<file path="config.mk">
export PLATFORM = ihp-sg13g2
export DESIGN_NAME = ring_monitor_flat
export DESIGN_NICKNAME = d
export VERILOG_FILES = /design/src/rtl/ring_pkg.sv /design/src/rtl/ring_monitor_if.sv /design/src/rtl/ring_onehot_dec.sv /design/src/rtl/ring_monitor.sv /design/src/flat_wrapper.sv
export SDC_FILE = /design/constraint.sdc
export NUM_CORES = 1
export LEC_CHECK = 0
export ABC_CLOCK_PERIOD_IN_PS = 1550
export BUFFER_PORTS_ARGS = -buffer_cell sg13g2_buf_4
export CAP_MARGIN = 0
export CORE_MARGIN = 25
export CORE_UTILIZATION = 57
export DETAILED_ROUTE_END_ITERATION = 8
export PLACE_DENSITY = 0.81
export SLEW_MARGIN = 20
export SYNTH_ARGS = -nofsm -noshare
export SYNTH_HDL_FRONTEND = slang
export SYNTH_HIERARCHICAL = 1
export SYNTH_SLANG_ARGS = --single-unit
</file>
<file path="constraint.sdc">
create_clock -name clk -period 1.55 [get_ports clk]
set_clock_uncertainty 0.1 [all_clocks]
set_input_delay 0.0775 -clock clk [delete_from_list [all_inputs] [get_ports clk]]
set_output_delay 0.0775 -clock clk [all_outputs]
set_load 0.02 [all_outputs]
</file>
<file path="src/rtl/ring_pkg.sv">
// Shared types and ring helpers for ring-counter decode and monitoring.
// Helpers work on a RING_W_MAX-bit container; callers pass the real ring width.
package ring_pkg;

   typedef enum logic {ACQUIRE, LOCKED} state_t;

   localparam int DEFAULT_WIDTH = 4;
   localparam int RING_W_MAX    = 32;
   localparam int IDX_W_MAX     = 5;

   typedef struct packed {
      logic                 valid;
      logic [IDX_W_MAX-1:0] idx;
   } onehot_t;

   // Expected successor of a one-hot ring value, bits above width cleared.
   function automatic logic [RING_W_MAX-1:0] ring_next(
      input logic [RING_W_MAX-1:0] value,
      input int                    width,
      input logic                  shift_left
   );
      logic [RING_W_MAX-1:0] mask;
      logic [RING_W_MAX-1:0] rot;
      mask = (width >= RING_W_MAX) ? '1 : ((RING_W_MAX'(1) << width) - RING_W_MAX'(1));
      if (shift_left)
         rot = (value << 1) | (value >> (width - 1));
      else
         rot = (value >> 1) | (value << (width - 1));
      return rot & mask;
   endfunction

   function automatic onehot_t onehot_idx(
      input logic [RING_W_MAX-1:0] value,
      input int                    width
   );
      onehot_t r;
      int      cnt;
      r   = '0;
      cnt = 0;
      for (int i = 0; i < RING_W_MAX; i++) begin
         if (i < width && value[i]) begin
            cnt++;
            r.idx = IDX_W_MAX'(i);
         end
      end
      r.valid = (cnt == 1);
      if (!r.valid) r.idx = '0;
      return r;
   endfunction

endpackage

</file>
<file path="src/rtl/ring_monitor_if.sv">
// Bus between a ring counter (master side) and the ring monitor (slave side).
interface ring_monitor_if #(
   parameter int WIDTH = 4,
   parameter int ERR_W = 8
);
   localparam int IDX_W = $clog2(WIDTH);

   logic             en;
   logic             clr_err;
   logic [WIDTH-1:0] ring_in;
   logic [IDX_W-1:0] idx_out;
   logic             onehot_ok;
   logic             locked;
   logic             err_pulse;
   logic [ERR_W-1:0] err_count;

   modport master (
      output en, clr_err, ring_in,
      input  idx_out, onehot_ok, locked, err_pulse, err_count
   );

   modport slave (
      input  en, clr_err, ring_in,
      output idx_out, onehot_ok, locked, err_pulse, err_count
   );
endinterface

</file>
<file path="src/rtl/ring_onehot_dec.sv">
// Combinational one-hot check and binary decode of a ring value (WIDTH <= 32).
module ring_onehot_dec
   import ring_pkg::*;
#(
   parameter  int WIDTH = DEFAULT_WIDTH,
   localparam int IDX_W = $clog2(WIDTH)
) (
   input  logic [WIDTH-1:0] ring,
   output logic             oh,
   output logic [IDX_W-1:0] idx
);
   onehot_t dec;

   always_comb begin
      dec = onehot_idx(RING_W_MAX'(ring), WIDTH);
      oh  = dec.valid;
      idx = IDX_W'(dec.idx);
   end
endmodule

</file>
<file path="src/rtl/ring_monitor.sv">
// Ring counter health monitor: one-hot/direction check, lock FSM, decode
// to a binary index and a saturating error count.
module ring_monitor
   import ring_pkg::*;
#(
   parameter int WIDTH      = DEFAULT_WIDTH,
   parameter bit SHIFT_LEFT = 1'b1,
   parameter int LOCK_COUNT = 4,
   parameter int ERR_W      = 8
) (
   input logic           clk,
   input logic           rst,
   ring_monitor_if.slave bus
);
   localparam int IDX_W = $clog2(WIDTH);

   state_t           state_q;
   logic [7:0]       step_q;
   logic [WIDTH-1:0] prev_q;
   logic             ref_valid_q;
   logic [IDX_W-1:0] idx_q;
   logic             onehot_ok_q;
   logic             locked_q;
   logic             err_pulse_q;
   logic [ERR_W-1:0] err_count_q;

   logic             oh;
   logic [IDX_W-1:0] dec_idx;
   logic [WIDTH-1:0] exp_ring;
   logic             good;
   logic             err_evt;

   ring_onehot_dec #(.WIDTH(WIDTH)) u_dec (
      .ring (bus.ring_in),
      .oh   (oh),
      .idx  (dec_idx)
   );

   // A held value never equals its rotation, so a stuck ring fails `good`.
   assign exp_ring = WIDTH'(ring_next(RING_W_MAX'(prev_q), WIDTH, SHIFT_LEFT));
   assign good     = oh && ref_valid_q && (bus.ring_in == exp_ring);
   assign err_evt  = bus.en && (state_q == LOCKED) && !good;

   always_ff @(posedge clk or posedge rst) begin
      if (rst) begin
         state_q     <= ACQUIRE;
         step_q      <= '0;
         prev_q      <= '0;
         ref_valid_q <= 1'b0;
         idx_q       <= '0;
         onehot_ok_q <= 1'b0;
         locked_q    <= 1'b0;
         err_pulse_q <= 1'b0;
         err_count_q <= '0;
      end else begin
         // NOTE: non-blocking throughout; later assignments in this block override the defaults.
         err_pulse_q <= 1'b0;

         // Clear wins first, so an error on the same edge leaves a count of 1.
         if (bus.clr_err)
            err_count_q <= err_evt ? ERR_W'(1) : '0;
         else if (err_evt && err_count_q != {ERR_W{1'b1}})
            err_count_q <= err_count_q + 1'b1;

         if (bus.en) begin
            idx_q       <= oh ? dec_idx : '0;
            onehot_ok_q <= oh;
            ref_valid_q <= oh;
            if (oh) prev_q <= bus.ring_in;

            case (state_q)
               ACQUIRE: begin
                  if (good) begin
                     if (step_q == 8'(LOCK_COUNT - 1)) begin
                        state_q  <= LOCKED;
                        locked_q <= 1'b1;
                        step_q   <= '0;
                     end else begin
                        step_q <= step_q + 1'b1;
                     end
                  end else begin
                     step_q <= '0;
                  end
               end
               LOCKED: begin
                  if (!good) begin
                     state_q     <= ACQUIRE;
                     locked_q    <= 1'b0;
                     err_pulse_q <= 1'b1;
                     step_q      <= '0;
                  end
               end
               default: state_q <= ACQUIRE;
            endcase
         end
      end
   end

   assign bus.idx_out   = idx_q;
   assign bus.onehot_ok = onehot_ok_q;
   assign bus.locked    = locked_q;
   assign bus.err_pulse = err_pulse_q;
   assign bus.err_count = err_count_q;
endmodule

</file>
<file path="src/flat_wrapper.sv">
// flat-port wrapper written by rule: the top's interface ports become plain ports
module ring_monitor_flat import ring_pkg::*;
#(
   parameter int WIDTH      = DEFAULT_WIDTH,
   parameter bit SHIFT_LEFT = 1'b1,
   parameter int LOCK_COUNT = 4,
   parameter int ERR_W      = 8
)
  (clk, rst, bus_en, bus_clr_err, bus_ring_in, bus_idx_out, bus_onehot_ok, bus_locked, bus_err_pulse, bus_err_count);
  ring_monitor_if #(.WIDTH(WIDTH), .ERR_W(ERR_W)) bus_i ();
  input logic clk;
  input logic rst;
  input wire logic [$bits(bus_i.en)-1:0] bus_en;
  input wire logic [$bits(bus_i.clr_err)-1:0] bus_clr_err;
  input wire logic [$bits(bus_i.ring_in)-1:0] bus_ring_in;
  output wire logic [$bits(bus_i.idx_out)-1:0] bus_idx_out;
  output wire logic [$bits(bus_i.onehot_ok)-1:0] bus_onehot_ok;
  output wire logic [$bits(bus_i.locked)-1:0] bus_locked;
  output wire logic [$bits(bus_i.err_pulse)-1:0] bus_err_pulse;
  output wire logic [$bits(bus_i.err_count)-1:0] bus_err_count;
  assign bus_i.en = bus_en;
  assign bus_i.clr_err = bus_clr_err;
  assign bus_i.ring_in = bus_ring_in;
  assign bus_idx_out = bus_i.idx_out;
  assign bus_onehot_ok = bus_i.onehot_ok;
  assign bus_locked = bus_i.locked;
  assign bus_err_pulse = bus_i.err_pulse;
  assign bus_err_count = bus_i.err_count;
  ring_monitor #(.WIDTH(WIDTH), .SHIFT_LEFT(SHIFT_LEFT), .LOCK_COUNT(LOCK_COUNT), .ERR_W(ERR_W)) u_core (.clk(clk), .rst(rst), .bus(bus_i));
endmodule
</file>
Word-level counts from Yosys, hierarchy flattened. Cells that the tools add are included. W data, S select, Z words.

Register bits after elaboration: 26. Word-level logic and storage cells: 58.

$add $sub $neg: 5. Eq/ne operators: 7. Mux-type cells: 26. Bitwise logic cells: 2. Reductions and logical operators: 10.

Operator list (number): $add A32 B2 Y32 const B (3); $mux W32 (3); $mux W8 (5); $eq A32 B2 Y1 const B (1); $add A8 B1 Y8 const B (2); $pmux W8 S2 (1); $mux W1 (12); $eq A8 B2 Y1 const B (1); $ne A8 B8 Y1 const B (1); $mux W2 (3); $logic_and A1 B1 Y1 (5); $eq A4 B4 Y1 (1); $ne A2 B1 Y1 const B (2); $or A4 B1 Y4 (1); $pmux W1 S2 (2); $reduce_and A2 Y1 (2); $reduce_and A4 Y1 (1); $ne A2 B2 Y1 const B (1); $reduce_bool A2 Y1 (1); $logic_not A1 Y1 (1); $not A1 Y1 (1).

Depth between registers and ports, before layout. Gate-level depths: netlist (run 1).

Depth after elaboration: 15. Mapped depth: 9.

Cells and area by module. The synthesis (run 1) kept the hierarchy.

Modules (own cells, without submodules): ring_monitor (instances 1, cells each 141, area each 2458.5 um^2); ring_onehot_dec (instances 1, cells each 11, area each 127.0 um^2).

Worst setup path before layout (run 1). OpenSTA, ideal clock, no wires.

Kind: register -> register. From: register u_core.err_count_q[2] (netlist: u_core/bus.err_count[2]). To: register u_core.err_count_q[3] (netlist: u_core/bus.err_count[3]). Setup time: 0.122 ns. Data arrival time: 0.987 ns. Path slack: 0.341 ns. Cell stages (with the launch flop): 7. Buffers on the path: 1. Path through: dfrbpq_1 and4_1 and3_1 nand3_1 buf_2 nand4_1 mux2_1.

Cells in the longest elaborated chain, start to end: 3. Elaborated cells on any way between the ends: 6. Those cells by class: add/sub: 1; eq/ne: 1; mux: 2; reduce/logical: 2.

RTL lines: start: declaration (RTL line ring_monitor.sv:25) `logic [ERR_W-1:0] err_count_q;`; start signal: assignment (RTL line ring_monitor.sv:61) `err_count_q <= err_evt ? ERR_W'(1) : '0;`; start signal: assignment (RTL line ring_monitor.sv:63) `err_count_q <= err_count_q + 1'b1;`; $add A8 B1 Y8 / $ne A8 B8 Y1 (equally long branches) (RTL line ring_monitor.sv:63, ring_monitor.sv:62); $mux W8 / $logic_and A1 B1 Y1 (equally long branches) (RTL line ring_monitor.sv:62) `else if (err_evt && err_count_q != {ERR_W{1'b1}})`; $mux W8 / $reduce_bool A2 Y1 (equally long branches).

Parallel ways exist; a longest one is shown, timed or not. The select of a mux whose other input is x is not followed. A chain may end at the register's enable or synchronous reset.

Final worst setup path (run 1).
From: register u_core.err_count_q[2] (netlist: u_core/bus.err_count[2]). To: register u_core.err_count_q[5] (netlist: u_core/bus.err_count[5]).

Same word-level chain as after synthesis.

==> flow_metrics.py, run 1 <==
metrics = {
    "run_status": {
        "outcome": "finished clean",
    },
    "critical_path": {
        "worst-r2r-cell-count": 5,
        "crit_path_max_fanout": 7,
        "crit_path_max_incr_delay_ns": 0.27,
        "critPathArrivalTime_ns": 1.41,
        "r2r-end": "u_core/bus.err_count[5]",
        "slowest_stage": "nand3_1",
        "crit_chain": "and4_1, and3_1, nand3_1, nand4_1, mux2_1",
        "end_kind": "flop",
        "required_ns": 1.55,
        "crit_type": "reg -> reg",
        "ff2ff_setup_slack_ns": 0.14,
        "critical_path_buf_inv_count": 0,
        "worst_setup_path_start_kind": "flop",
        "worstReg2RegStart": "u_core/bus.err_count[2]",
        "crit_family": "simple AND/OR/NAND/NOR gates",
    },
    "sta": {
        "hold_viol": 0,
        "drv_fanout": 0,
        "period_needed_ns": 1.41,
        "setup_tns_ns": 0,
        "tightestPinTransition_ns": 0.279,
        "layout_setup_ws_ns": 0.140,
        "drv_slew": 0,
        "maxSlewHeadroom_pct": 88.9,
        "grt_setup_unrepaired": "no",
        "fmaxAchievable_mhz": 709,
        "holdWs_ns": 0.0231,
        "setup_viol": 0,
        "min_period_over_period_pct": 91.0,
    },
    "final_layout": {
        "final_nets": 194,
        "multi_input_area_mm2": 0.00118,
        "area_growth_pct": 16.8,
        "n_antenna_cell": 0,
        "nFillCells": 201,
        "seq_area_mm2": 0.00127,
        "drive_gt1_share_pct": 16.7,
        "layout.cells.non_filler": 186,
    },
    "floorplan": {
        "num_rows": 17,
        "tap_cells": 0,
        "die_w_um": 117,
        "die_h_um": 117,
        "start_util_pct": 60.3,
        "io-pin-count": 21,
        "core_mm2": 0.00429,
        "die_area_mm2": 0.0138,
    },
    "synthesis": {
        "syn-cell-area_mm2": 0.00259,
        "yosysMostFrequentCell": "dfrbpq_1",
        "netlist_top_cells_area": "dfrbpq_1 49%, mux2_1 6.3%, nand3_1 3.9%, o21ai_1 3.9%, nor2_1 3.1%",
        "synthCells": 152,
        "synth_fp_nets": 160,
        "synth_mux_area_share_pct": 7.86,
        "synth-seq-cells": 26,
        "synthXorXnorAreaFrac_pct": 3.93,
        "synthFlopType": "dfrbpq_1",
        "synth_comb_area_leader": "simple AND/OR/NAND/NOR gates",
        "synth_compound_area_share_pct": 9.12,
        "synth_top_area_cell": "dfrbpq_1",
        "yosys.area_share.simple_pct": 24.6,
        "postSynthAreaPerCell_um2": 17.0,
        "seq_area_frac_synth_pct": 49.3,
        "synthTopCellsByCount": "26 x dfrbpq_1, 12 x inv_1, 11 x nand3_1, 11 x nor2_1, 11 x o21ai_1",
        "yosys_warnings": 5,
        "ys_types": 29,
        "synth_top_area_share_pct": 49.3,
    },
    "global_routing": {
        "grt_pass1_wl_um": 7420,
        "grt_max_degree": 9,
        "antenna_found_initial": 0,
        "grt_pass1_vias": 1170,
        "overflow": 0,
        "grt_usage_pct": 4.74,
    },
    "placed_design": {
        "placed_cells": 173,
        "port_buffers": 20,
        "place_congestion": 0.482,
        "pre_cts_slack_ns": 0.0849,
        "place_hpwl_um": 3500,
    },
    "clock_tree": {
        "cts_hold_repair.buffers": 5,
        "cts_made_buffers": 5,
        "htree_num_levels": 2,
        "postCtsSetupRepairBufs": 0,
        "root_buffer": "buf_2",
        "cts_tree": "built",
        "insertion_delay_ns": 0.20,
        "cts_buffer_depth": 2,
        "post_cts_resized": 0,
        "path_clk_slew_ns": 0.07,
        "clock_sinks": 26,
    },
    "power": {
        "ir_worst_vdd_mv": 4.28,
        "switchingPower_uw": 206,
        "power_frac_comb_pct": 9.2,
        "clkPwrFrac_pct": 15.9,
        "power.internal_uw": 1060,
        "p_leak_uw": 0.0976,
        "p_sw_share_pct": 16.2,
        "powerDensity_mw_per_mm2": 421,
        "seq_power_share_pct": 74.9,
    },
    "hold_path": {
        "hp-start": "bus_ring_in[0]",
        "worstHoldEndpoint": "u_core/bus.idx_out[0]",
        "hold_path_class": "in -> reg",
        "holdPathStages": 4,
    },
    "route": {
        "drcViolationCount": 0,
        "antenna_left": 0,
        "drt-initial-drc-count": 117,
        "wl_per_cell_um": 24.5,
        "via_per_inst": 6.49,
        "vias": 1208,
        "drt-total-wl_um": 4560,
        "dr.pass1.iters": 4,
    },
    "flow_run": {
        "cap_violations": 0,
    },
}
[cells by family (layout without fill, tap and decap cells)]
group / count (synthesis) / in the layout
simple gates: 66 / 66
flops: 26 / 26
compound gates: 23 / 23
buf+inv: 19 / 53
mux: 11 / 11
xor+xnor: 7 / 7
[through the flow]
step                      util, %  instance area, um^2  power, uW
after floorplan                 -                 2590       1040
after global placement       66.8                 2860       1070
after detailed placement     66.8                 2860       1070
after CTS                    70.0                 3000       1270
after global routing         70.4                 3020       1300
final                        70.4                 3020       1270
[worst max-delay path by stage]
| stage | start | to | slack [ns] | depth (start not counted) |
|---|---|---|---|---|
| 6_report | u_core/bus.err_count[2] | u_core/bus.err_count[5] | 0.14 | 5 |
| 3_5_place_dp | bus_ring_in[1] | u_core/step_q[3] | 0.08 | 8 |
| 5_1_grt | u_core/bus.err_count[2] | u_core/bus.err_count[1] | 0.05 | 5 |
| 2_1_floorplan | u_core/bus.err_count[2] | u_core/bus.err_count[3] | 0.34 | 6 |
| 3_3_place_gp | bus_ring_in[1] | u_core/step_q[2] | 0.15 | 8 |
| 4_1_cts | u_core/bus.err_count[2] | u_core/bus.err_count[5] | 0.14 | 5 |
[cell usage in the layout (no fill, tap or decap), drive strengths merged]
| master | netlist | final |
|---|---|---|
| xnor2 | 4 | 4 |
| xor2 | 3 | 3 |
| a21o | 6 | 6 |
| nand3b | 1 | 1 |
| o21ai | 11 | 11 |
| dfrbpq | 26 | 26 |
| mux2 | 11 | 11 |
| nor2 | 11 | 11 |
| nand4 | 2 | 2 |
| nor4 | 7 | 7 |
| buf | 7 | 33 |
| and3 | 2 | 2 |
| nand3 | 11 | 11 |
| nor2b | 8 | 8 |
| a21oi | 6 | 6 |
| or2 | 1 | 1 |
| or3 | 1 | 1 |
| inv | 12 | 14 |
| dlygate4sd3 | 0 | 6 |
| and4 | 3 | 3 |
| nor3 | 9 | 9 |
| and2 | 4 | 4 |
| nand2 | 6 | 6 |
[metal layers]
layer	up-vias	global-route usage, %	wire length [um]
Metal3	34	6.42	1830
Metal2	559	13.3	2580
Metal1	615	-	-
Metal5	-	0	0
Metal4	0	0.101	155
[flip-flops by register name (all words and copies together) (netlist names)]
register	flops
u_core/bus.err_count	8
u_core/bus.err_pulse	1
u_core/bus.idx_out	2
u_core/bus.locked	1
u_core/bus.onehot_ok	1
u_core/prev_q	4
u_core/state_q	1
u_core/step_q	8
[layout make-up]
cell class / instances / area share [%]
flip-flops and latches: 26 / 42.2
clock buffers: 5 / 1.50
multi-input cells: 107 / 39.0
repair buffers: 34 / 14.8
inverters: 12 / 2.16
clock inverters: 2 / 0.361
[power by group through the flow]
stage / clock network [uW] / registers, uW / logic (uW)
after CTS: 207 / 949 / 114
after global routing: 229 / 950 / 126
after global placement: 0 / 967 / 102
final: 202 / 951 / 117
after detailed placement: 0 / 969 / 106
after floorplan: 0 / 968 / 68.7
[worst register-to-register path, delay by kind of cell (launching register included)]
family	cells	stage delay (ns)
flip-flops	1	0.25
AND/OR/NAND/NOR	4	0.78
multiplexers	1	0.18
No activity file was read; power rests on OpenSTA's default activity.
==> inputs of run 2 (changes only) <==
- ABC_CLOCK_PERIOD_IN_PS: 1550 -> 1270
- CORE_UTILIZATION: 57 -> 51
- PLACE_DENSITY: 0.81 -> 0.76
- clock period: 1.55 -> 1.27 ns (I/O delays scaled with it)
==> run 2 against run 1 <==
Net effect:
- first-iteration DRC count fell by 13%
- register-to-register slack got worse by 0.07 ns
- wire length rose by 0.18%
- critical path type unchanged
- sequential share of layout area fell by 1.7 points
==> flow_metrics.py, run 2 (same netlist as run 1, synthesis figures left out) <==
metrics = {
    "floorplan": {
        "tap_cells": 0,
        "num_rows": 18,
        "die_area_mm2": 0.0147,
        "die_w_um": 121,
        "start_util_pct": 53.9,
        "core_mm2": 0.00480,
        "die_h_um": 121,
        "io-pin-count": 21,
    },
    "sta": {
        "min_period_over_period_pct": 94.8,
        "drv_slew": 0,
        "period_needed_ns": 1.20,
        "hold_viol": 0,
        "grt_setup_unrepaired": "yes",
        "tightestPinTransition_ns": 0.239,
        "setup_tns_ns": 0,
        "drv_fanout": 0,
        "layout_setup_ws_ns": 0.0666,
        "holdWs_ns": 0.0186,
        "setup_viol": 0,
        "fmaxAchievable_mhz": 831,
        "maxSlewHeadroom_pct": 90.5,
    },
    "global_routing": {
        "grt_pass1_vias": 1242,
        "grt_pass1_wl_um": 7540,
        "grt_max_degree": 9,
        "overflow": 0,
        "grt_usage_pct": 4.57,
        "antenna_found_initial": 0,
    },
    "clock_tree": {
        "cts_tree": "built",
        "cts_made_buffers": 5,
        "htree_num_levels": 2,
        "path_clk_slew_ns": 0.05,
        "clock_sinks": 26,
        "root_buffer": "buf_4",
        "cts_buffer_depth": 2,
        "insertion_delay_ns": 0.20,
    },
    "critical_path": {
        "crit_path_start": "u_core/bus.err_count[3]",
        "crit_path_max_fanout": 7,
        "worst-r2r-cell-count": 6,
        "worst_setup_path_start_kind": "flop",
        "crit_type": "reg -> reg",
        "worstReg2RegStart": "u_core/bus.err_count[3]",
        "critPathArrivalTime_ns": 1.19,
        "crit_end": "u_core/bus.err_count[5]",
        "ff2ff_setup_slack_ns": 0.07,
        "required_ns": 1.25,
        "end_kind": "flop",
        "r2r-end": "u_core/bus.err_count[5]",
    },
    "route": {
        "drt-total-wl_um": 4570,
        "drt-initial-drc-count": 102,
        "drcViolationCount": 0,
        "wl_per_cell_um": 22.7,
        "antenna_left": 0,
        "vias": 1230,
        "dr.pass1.iters": 4,
        "via_per_inst": 6.12,
    },
    "flow_run": {
        "cap_violations": 0,
    },
    "power": {
        "p_leak_uw": 0.123,
        "ir_worst_vdd_mv": 4.93,
        "powerDensity_mw_per_mm2": 519,
        "p_total_uw": 1640,
    },
    "placed_design": {
        "port_buffers": 20,
        "place_hpwl_um": 3550,
        "placed_cell_area_mm2": 0.00299,
        "pre_cts_slack_ns": -0.0469,
        "place_congestion": 0.488,
    },
    "final_layout": {
        "drive_gt1_share_pct": 19.4,
        "final_nets": 209,
        "final_cell_mix": "25 x buf_4, 24 x buf_1, 24 x dfrbpq_1",
        "n_antenna_cell": 0,
        "nFillCells": 231,
        "stdcell_area_mm2": 0.00316,
        "area_growth_pct": 22.1,
        "mostFrequentLayoutCell": "buf_4",
    },
    "hold_path": {
        "hold_path_class": "in -> reg",
        "holdPathStages": 2,
    },
    "run_status": {
        "outcome": "finished clean",
    },
}
[run 2: final cells by class]
type,instances,area [um^2],share of cell area [%]
sequential,26,1280,40.5
timing repair buffer,49,524,16.6
multi-input combinational,107,1210,38.2
clock inverter,2,10.9,0.345
inverter,12,65.3,2.07
clock buffer,5,72.6,2.30
[run 2: timing repair]
action,CTS,global route
endpoints found under the hold margin,2,0
setup buffers,0,2
hold buffers,2,0
resized for setup,0,8
endpoints found under the setup margin,0,12
[run 2: stage by stage]
stage | instances | utilization, %
after floorplan | 152 | -
after global placement | 190 | 62.2
after detailed placement | 190 | 62.2
after CTS | 199 | 64.7
after global routing | 201 | 65.8
final | 201 | 65.8
[run 2: worst max-delay path, stage by stage (launching register included)]
cell and delay (ns):
dfrbpq_1 0.19, and4_1 0.20, and3_1 0.16, nand3_1 0.09
buf_2 0.12, nand4_1 0.07, mux2_1 0.16
[run 2: where the power goes]
group	total, uW	internal (uW)	switching (uW)
sequential	1170	1150	16.8
combinational	145	74.0	71.0
clock	323	150	172
[run 2: metal layers]
layer   GRT usage, %  wire (um)  vias up
Metal1             -          -      648
Metal2          12.2       2620      572
Metal3          6.71       1900       10
Metal4             0         50        0
Metal5             0          0        -
[run 2: worst min-delay path by stage]
stage / endpoint / from / slack (ns)
2_1_floorplan: u_core/prev_q[1] / bus_ring_in[1] / 0.09
3_3_place_gp: u_core/prev_q[1] / bus_ring_in[1] / 0.18
3_5_place_dp: u_core/prev_q[1] / bus_ring_in[1] / 0.18
4_1_cts: u_core/prev_q[0] / bus_ring_in[0] / 0.01
5_1_grt: u_core/prev_q[0] / bus_ring_in[0] / 0.02
6_report: u_core/prev_q[0] / bus_ring_in[0] / 0.02
==> inputs of run 3 (changes only) <==
- ABC_CLOCK_PERIOD_IN_PS: 1270 -> 1200
- CORE_UTILIZATION: 51 -> 57
- PLACE_DENSITY: 0.76 -> 0.81
- SLEW_MARGIN: 20 -> 5
- clock period: 1.27 -> 1.2 ns (I/O delays scaled with it)
==> run 3 against run 2 <==
Net effect:
- fmax rose by 0.89%
- non-clock buffer count rose by 6
- die area fell by 6.3%
- sequential power rose by 5%
- core utilization rose by 8.7 points
- critical path depth rose by 1
- count of clock-buffer cells in the layout rose by 1
- largest cell class unchanged
- critical path type unchanged
- critical endpoint is now u_core/bus.locked
- final cell count rose by 3.5%
- hold slack improved by 0.0070 ns
==> flow_metrics.py, run 3 (same netlist as run 1, synthesis figures left out) <==
metrics = {
    "critical_path": {
        "crit_type": "reg -> reg",
        "required_ns": 1.18,
        "critical_path_buf_inv_count": 2,
        "end_kind": "flop",
        "crit_family": "simple AND/OR/NAND/NOR gates",
        "slowest_stage": "dfrbpq_2",
        "crit_path_max_incr_delay_ns": 0.21,
        "worst_setup_path_start_kind": "flop",
        "crit_chain": "xor2_1, nor3_2, buf_2, buf_1, and2_2, a21oi_1, nor3_1",
        "crit_path_max_fanout": 3,
        "critPathArrivalTime_ns": 1.17,
    },
    "flow_run": {
        "cap_violations": 0,
    },
    "route": {
        "drt-initial-drc-count": 79,
        "vias": 1247,
        "drt-total-wl_um": 4620,
        "drcViolationCount": 0,
        "metal2_length_um": 2660,
        "via_per_inst": 6.00,
        "metal3_wirelength_um": 1750,
        "wl_per_cell_um": 22.2,
        "antenna_left": 0,
        "dr.pass1.iters": 4,
        "routed-wl-metal4_um": 210,
    },
    "global_routing": {
        "grt_max_degree": 9,
        "grt_usage_pct": 4.91,
        "overflow": 0,
        "antenna_found_initial": 0,
        "grt_pass1_vias": 1284,
        "grt_pass1_wl_um": 7730,
    },
    "floorplan": {
        "num_rows": 17,
        "die_h_um": 117,
        "die_w_um": 117,
        "start_util_pct": 60.3,
        "io-pin-count": 21,
        "core_mm2": 0.00429,
        "die_area_mm2": 0.0138,
        "tap_cells": 0,
    },
    "clock_tree": {
        "htree_num_levels": 2,
        "cts_tree": "built",
        "insertion_delay_ns": 0.21,
        "path_clk_slew_ns": 0.08,
        "clock_sinks": 26,
        "root_buffer": "buf_2",
        "cts_buffer_depth": 2,
        "cts_made_buffers": 5,
    },
    "final_layout": {
        "drive_gt1_share_pct": 23.1,
        "mostFrequentLayoutCell": "buf_1",
        "final_cell_mix": "27 x buf_1, 21 x buf_4, 21 x dfrbpq_1",
        "n_antenna_cell": 0,
        "final_nets": 215,
        "nFillCells": 192,
        "area_growth_pct": 23.5,
    },
    "power": {
        "ir_worst_vdd_mv": 4.05,
        "power.internal_uw": 1390,
        "seq_power_share_pct": 73.7,
        "clkPwrFrac_pct": 16.8,
        "power_frac_comb_pct": 9.5,
        "p_sw_share_pct": 16.4,
        "powerDensity_mw_per_mm2": 521,
        "switchingPower_uw": 273,
        "p_leak_uw": 0.0880,
    },
    "sta": {
        "hold_viol": 0,
        "setup_tns_ns": 0,
        "drv_fanout": 0,
        "tightestPinTransition_ns": 0.217,
        "min_period_over_period_pct": 99.4,
        "maxSlewHeadroom_pct": 91.4,
        "setup_viol": 0,
        "fmaxAchievable_mhz": 838,
        "grt_setup_unrepaired": "yes",
        "drv_slew": 0,
        "holdWs_ns": 0.0257,
        "period_needed_ns": 1.19,
    },
    "placed_design": {
        "place_congestion": 0.481,
        "port_buffers": 20,
        "place_hpwl_um": 3620,
    },
    "run_status": {
        "outcome": "finished clean",
    },
    "hold_path": {
        "hold_path_class": "in -> reg",
    },
}
-- run 3: changes by cell type in the layout (fill, tap and decap cells not counted), moves of 3 or more --
cell and delta:
buf_1 +3, buf_2 +8, dfrbpq_2 +3, dfrbpq_1 -3, buf_4 -4
-- run 3: tightest hold or removal path, stage by stage --
cell and delay [ns]:
buf_4 0.07, o21ai_1 0.04, a21o_1 0.10
-- run 3: cell type report --
type	instances	area [um^2]	share of cell area (%)
clock inverters	2	10.9	0.341
inverters	12	65.3	2.05
flip-flops and latches	26	1280	40.2
repair buffers	55	581	18.2
clock buffers	6	52.6	1.65
multi-input cells	107	1200	37.6
-- run 3: power by group through the flow --
stage	sequential, uW	combinational, uW	clock, uW
finish	1230	158	279
global route	1230	174	316
CTS	1220	155	287
detailed placement	1250	148	0
global placement	1250	141	0
floorplan	1250	88.8	0
-- run 3: routing by layer --
metal | share of wire (%) | vias to the layer above | GRT usage, %
Metal3 | 38 | 42 | 6.94
Metal2 | 58 | 547 | 13.5
Metal4 | 4.5 | 0 | 0
Metal1 | - | 658 | -
Metal5 | 0 | - | 0
-- run 3: through the flow --
step | cell area, um^2 | setup slack [ns] | power, uW | std cells | utilization (%)
finish | 3190 | 0.00717 | 1660 | 208 | 74.5
global route | 3190 | -0.0612 | 1720 | 208 | 74.5
CTS | 3150 | 0.00492 | 1670 | 206 | 73.4
detailed placement | 3030 | -0.0912 | 1400 | 193 | 70.6
global placement | 3030 | -0.0458 | 1390 | 193 | 70.6
floorplan | 2590 | 0.0126 | 1340 | 152 | -
-- run 3: path summary, 6_finish.rpt --
| path | from | to | slack (ns) | cells past startpoint |
|---|---|---|---|---|
| worst min-delay path | bus_en | u_core/step_q[3] | 0.03 | 3 |
| min in group asynchronous | rst | u_core/prev_q[2] | 0.10 | 2 |
| max in group asynchronous | rst | u_core/bus.err_count[6] | 0.61 | 3 |
| worst max-delay path | u_core/prev_q[2] | u_core/bus.locked | 0.007 | 7 |
| worst max register to register | u_core/prev_q[2] | u_core/bus.locked | 0.007 | 7 |
| worst min register to register | u_core/bus.idx_out[1] | u_core/bus.idx_out[1] | 0.20 | 2 |
-- run 3: timing repair --
action                     in CTS  in global routing
setup endpoints to repair       8                 17
setup buffers                   3                  2
hold endpoints to repair        3                  0
pin swaps                       2                 20
hold buffers                    2                  0
gates resized for setup         1                  9
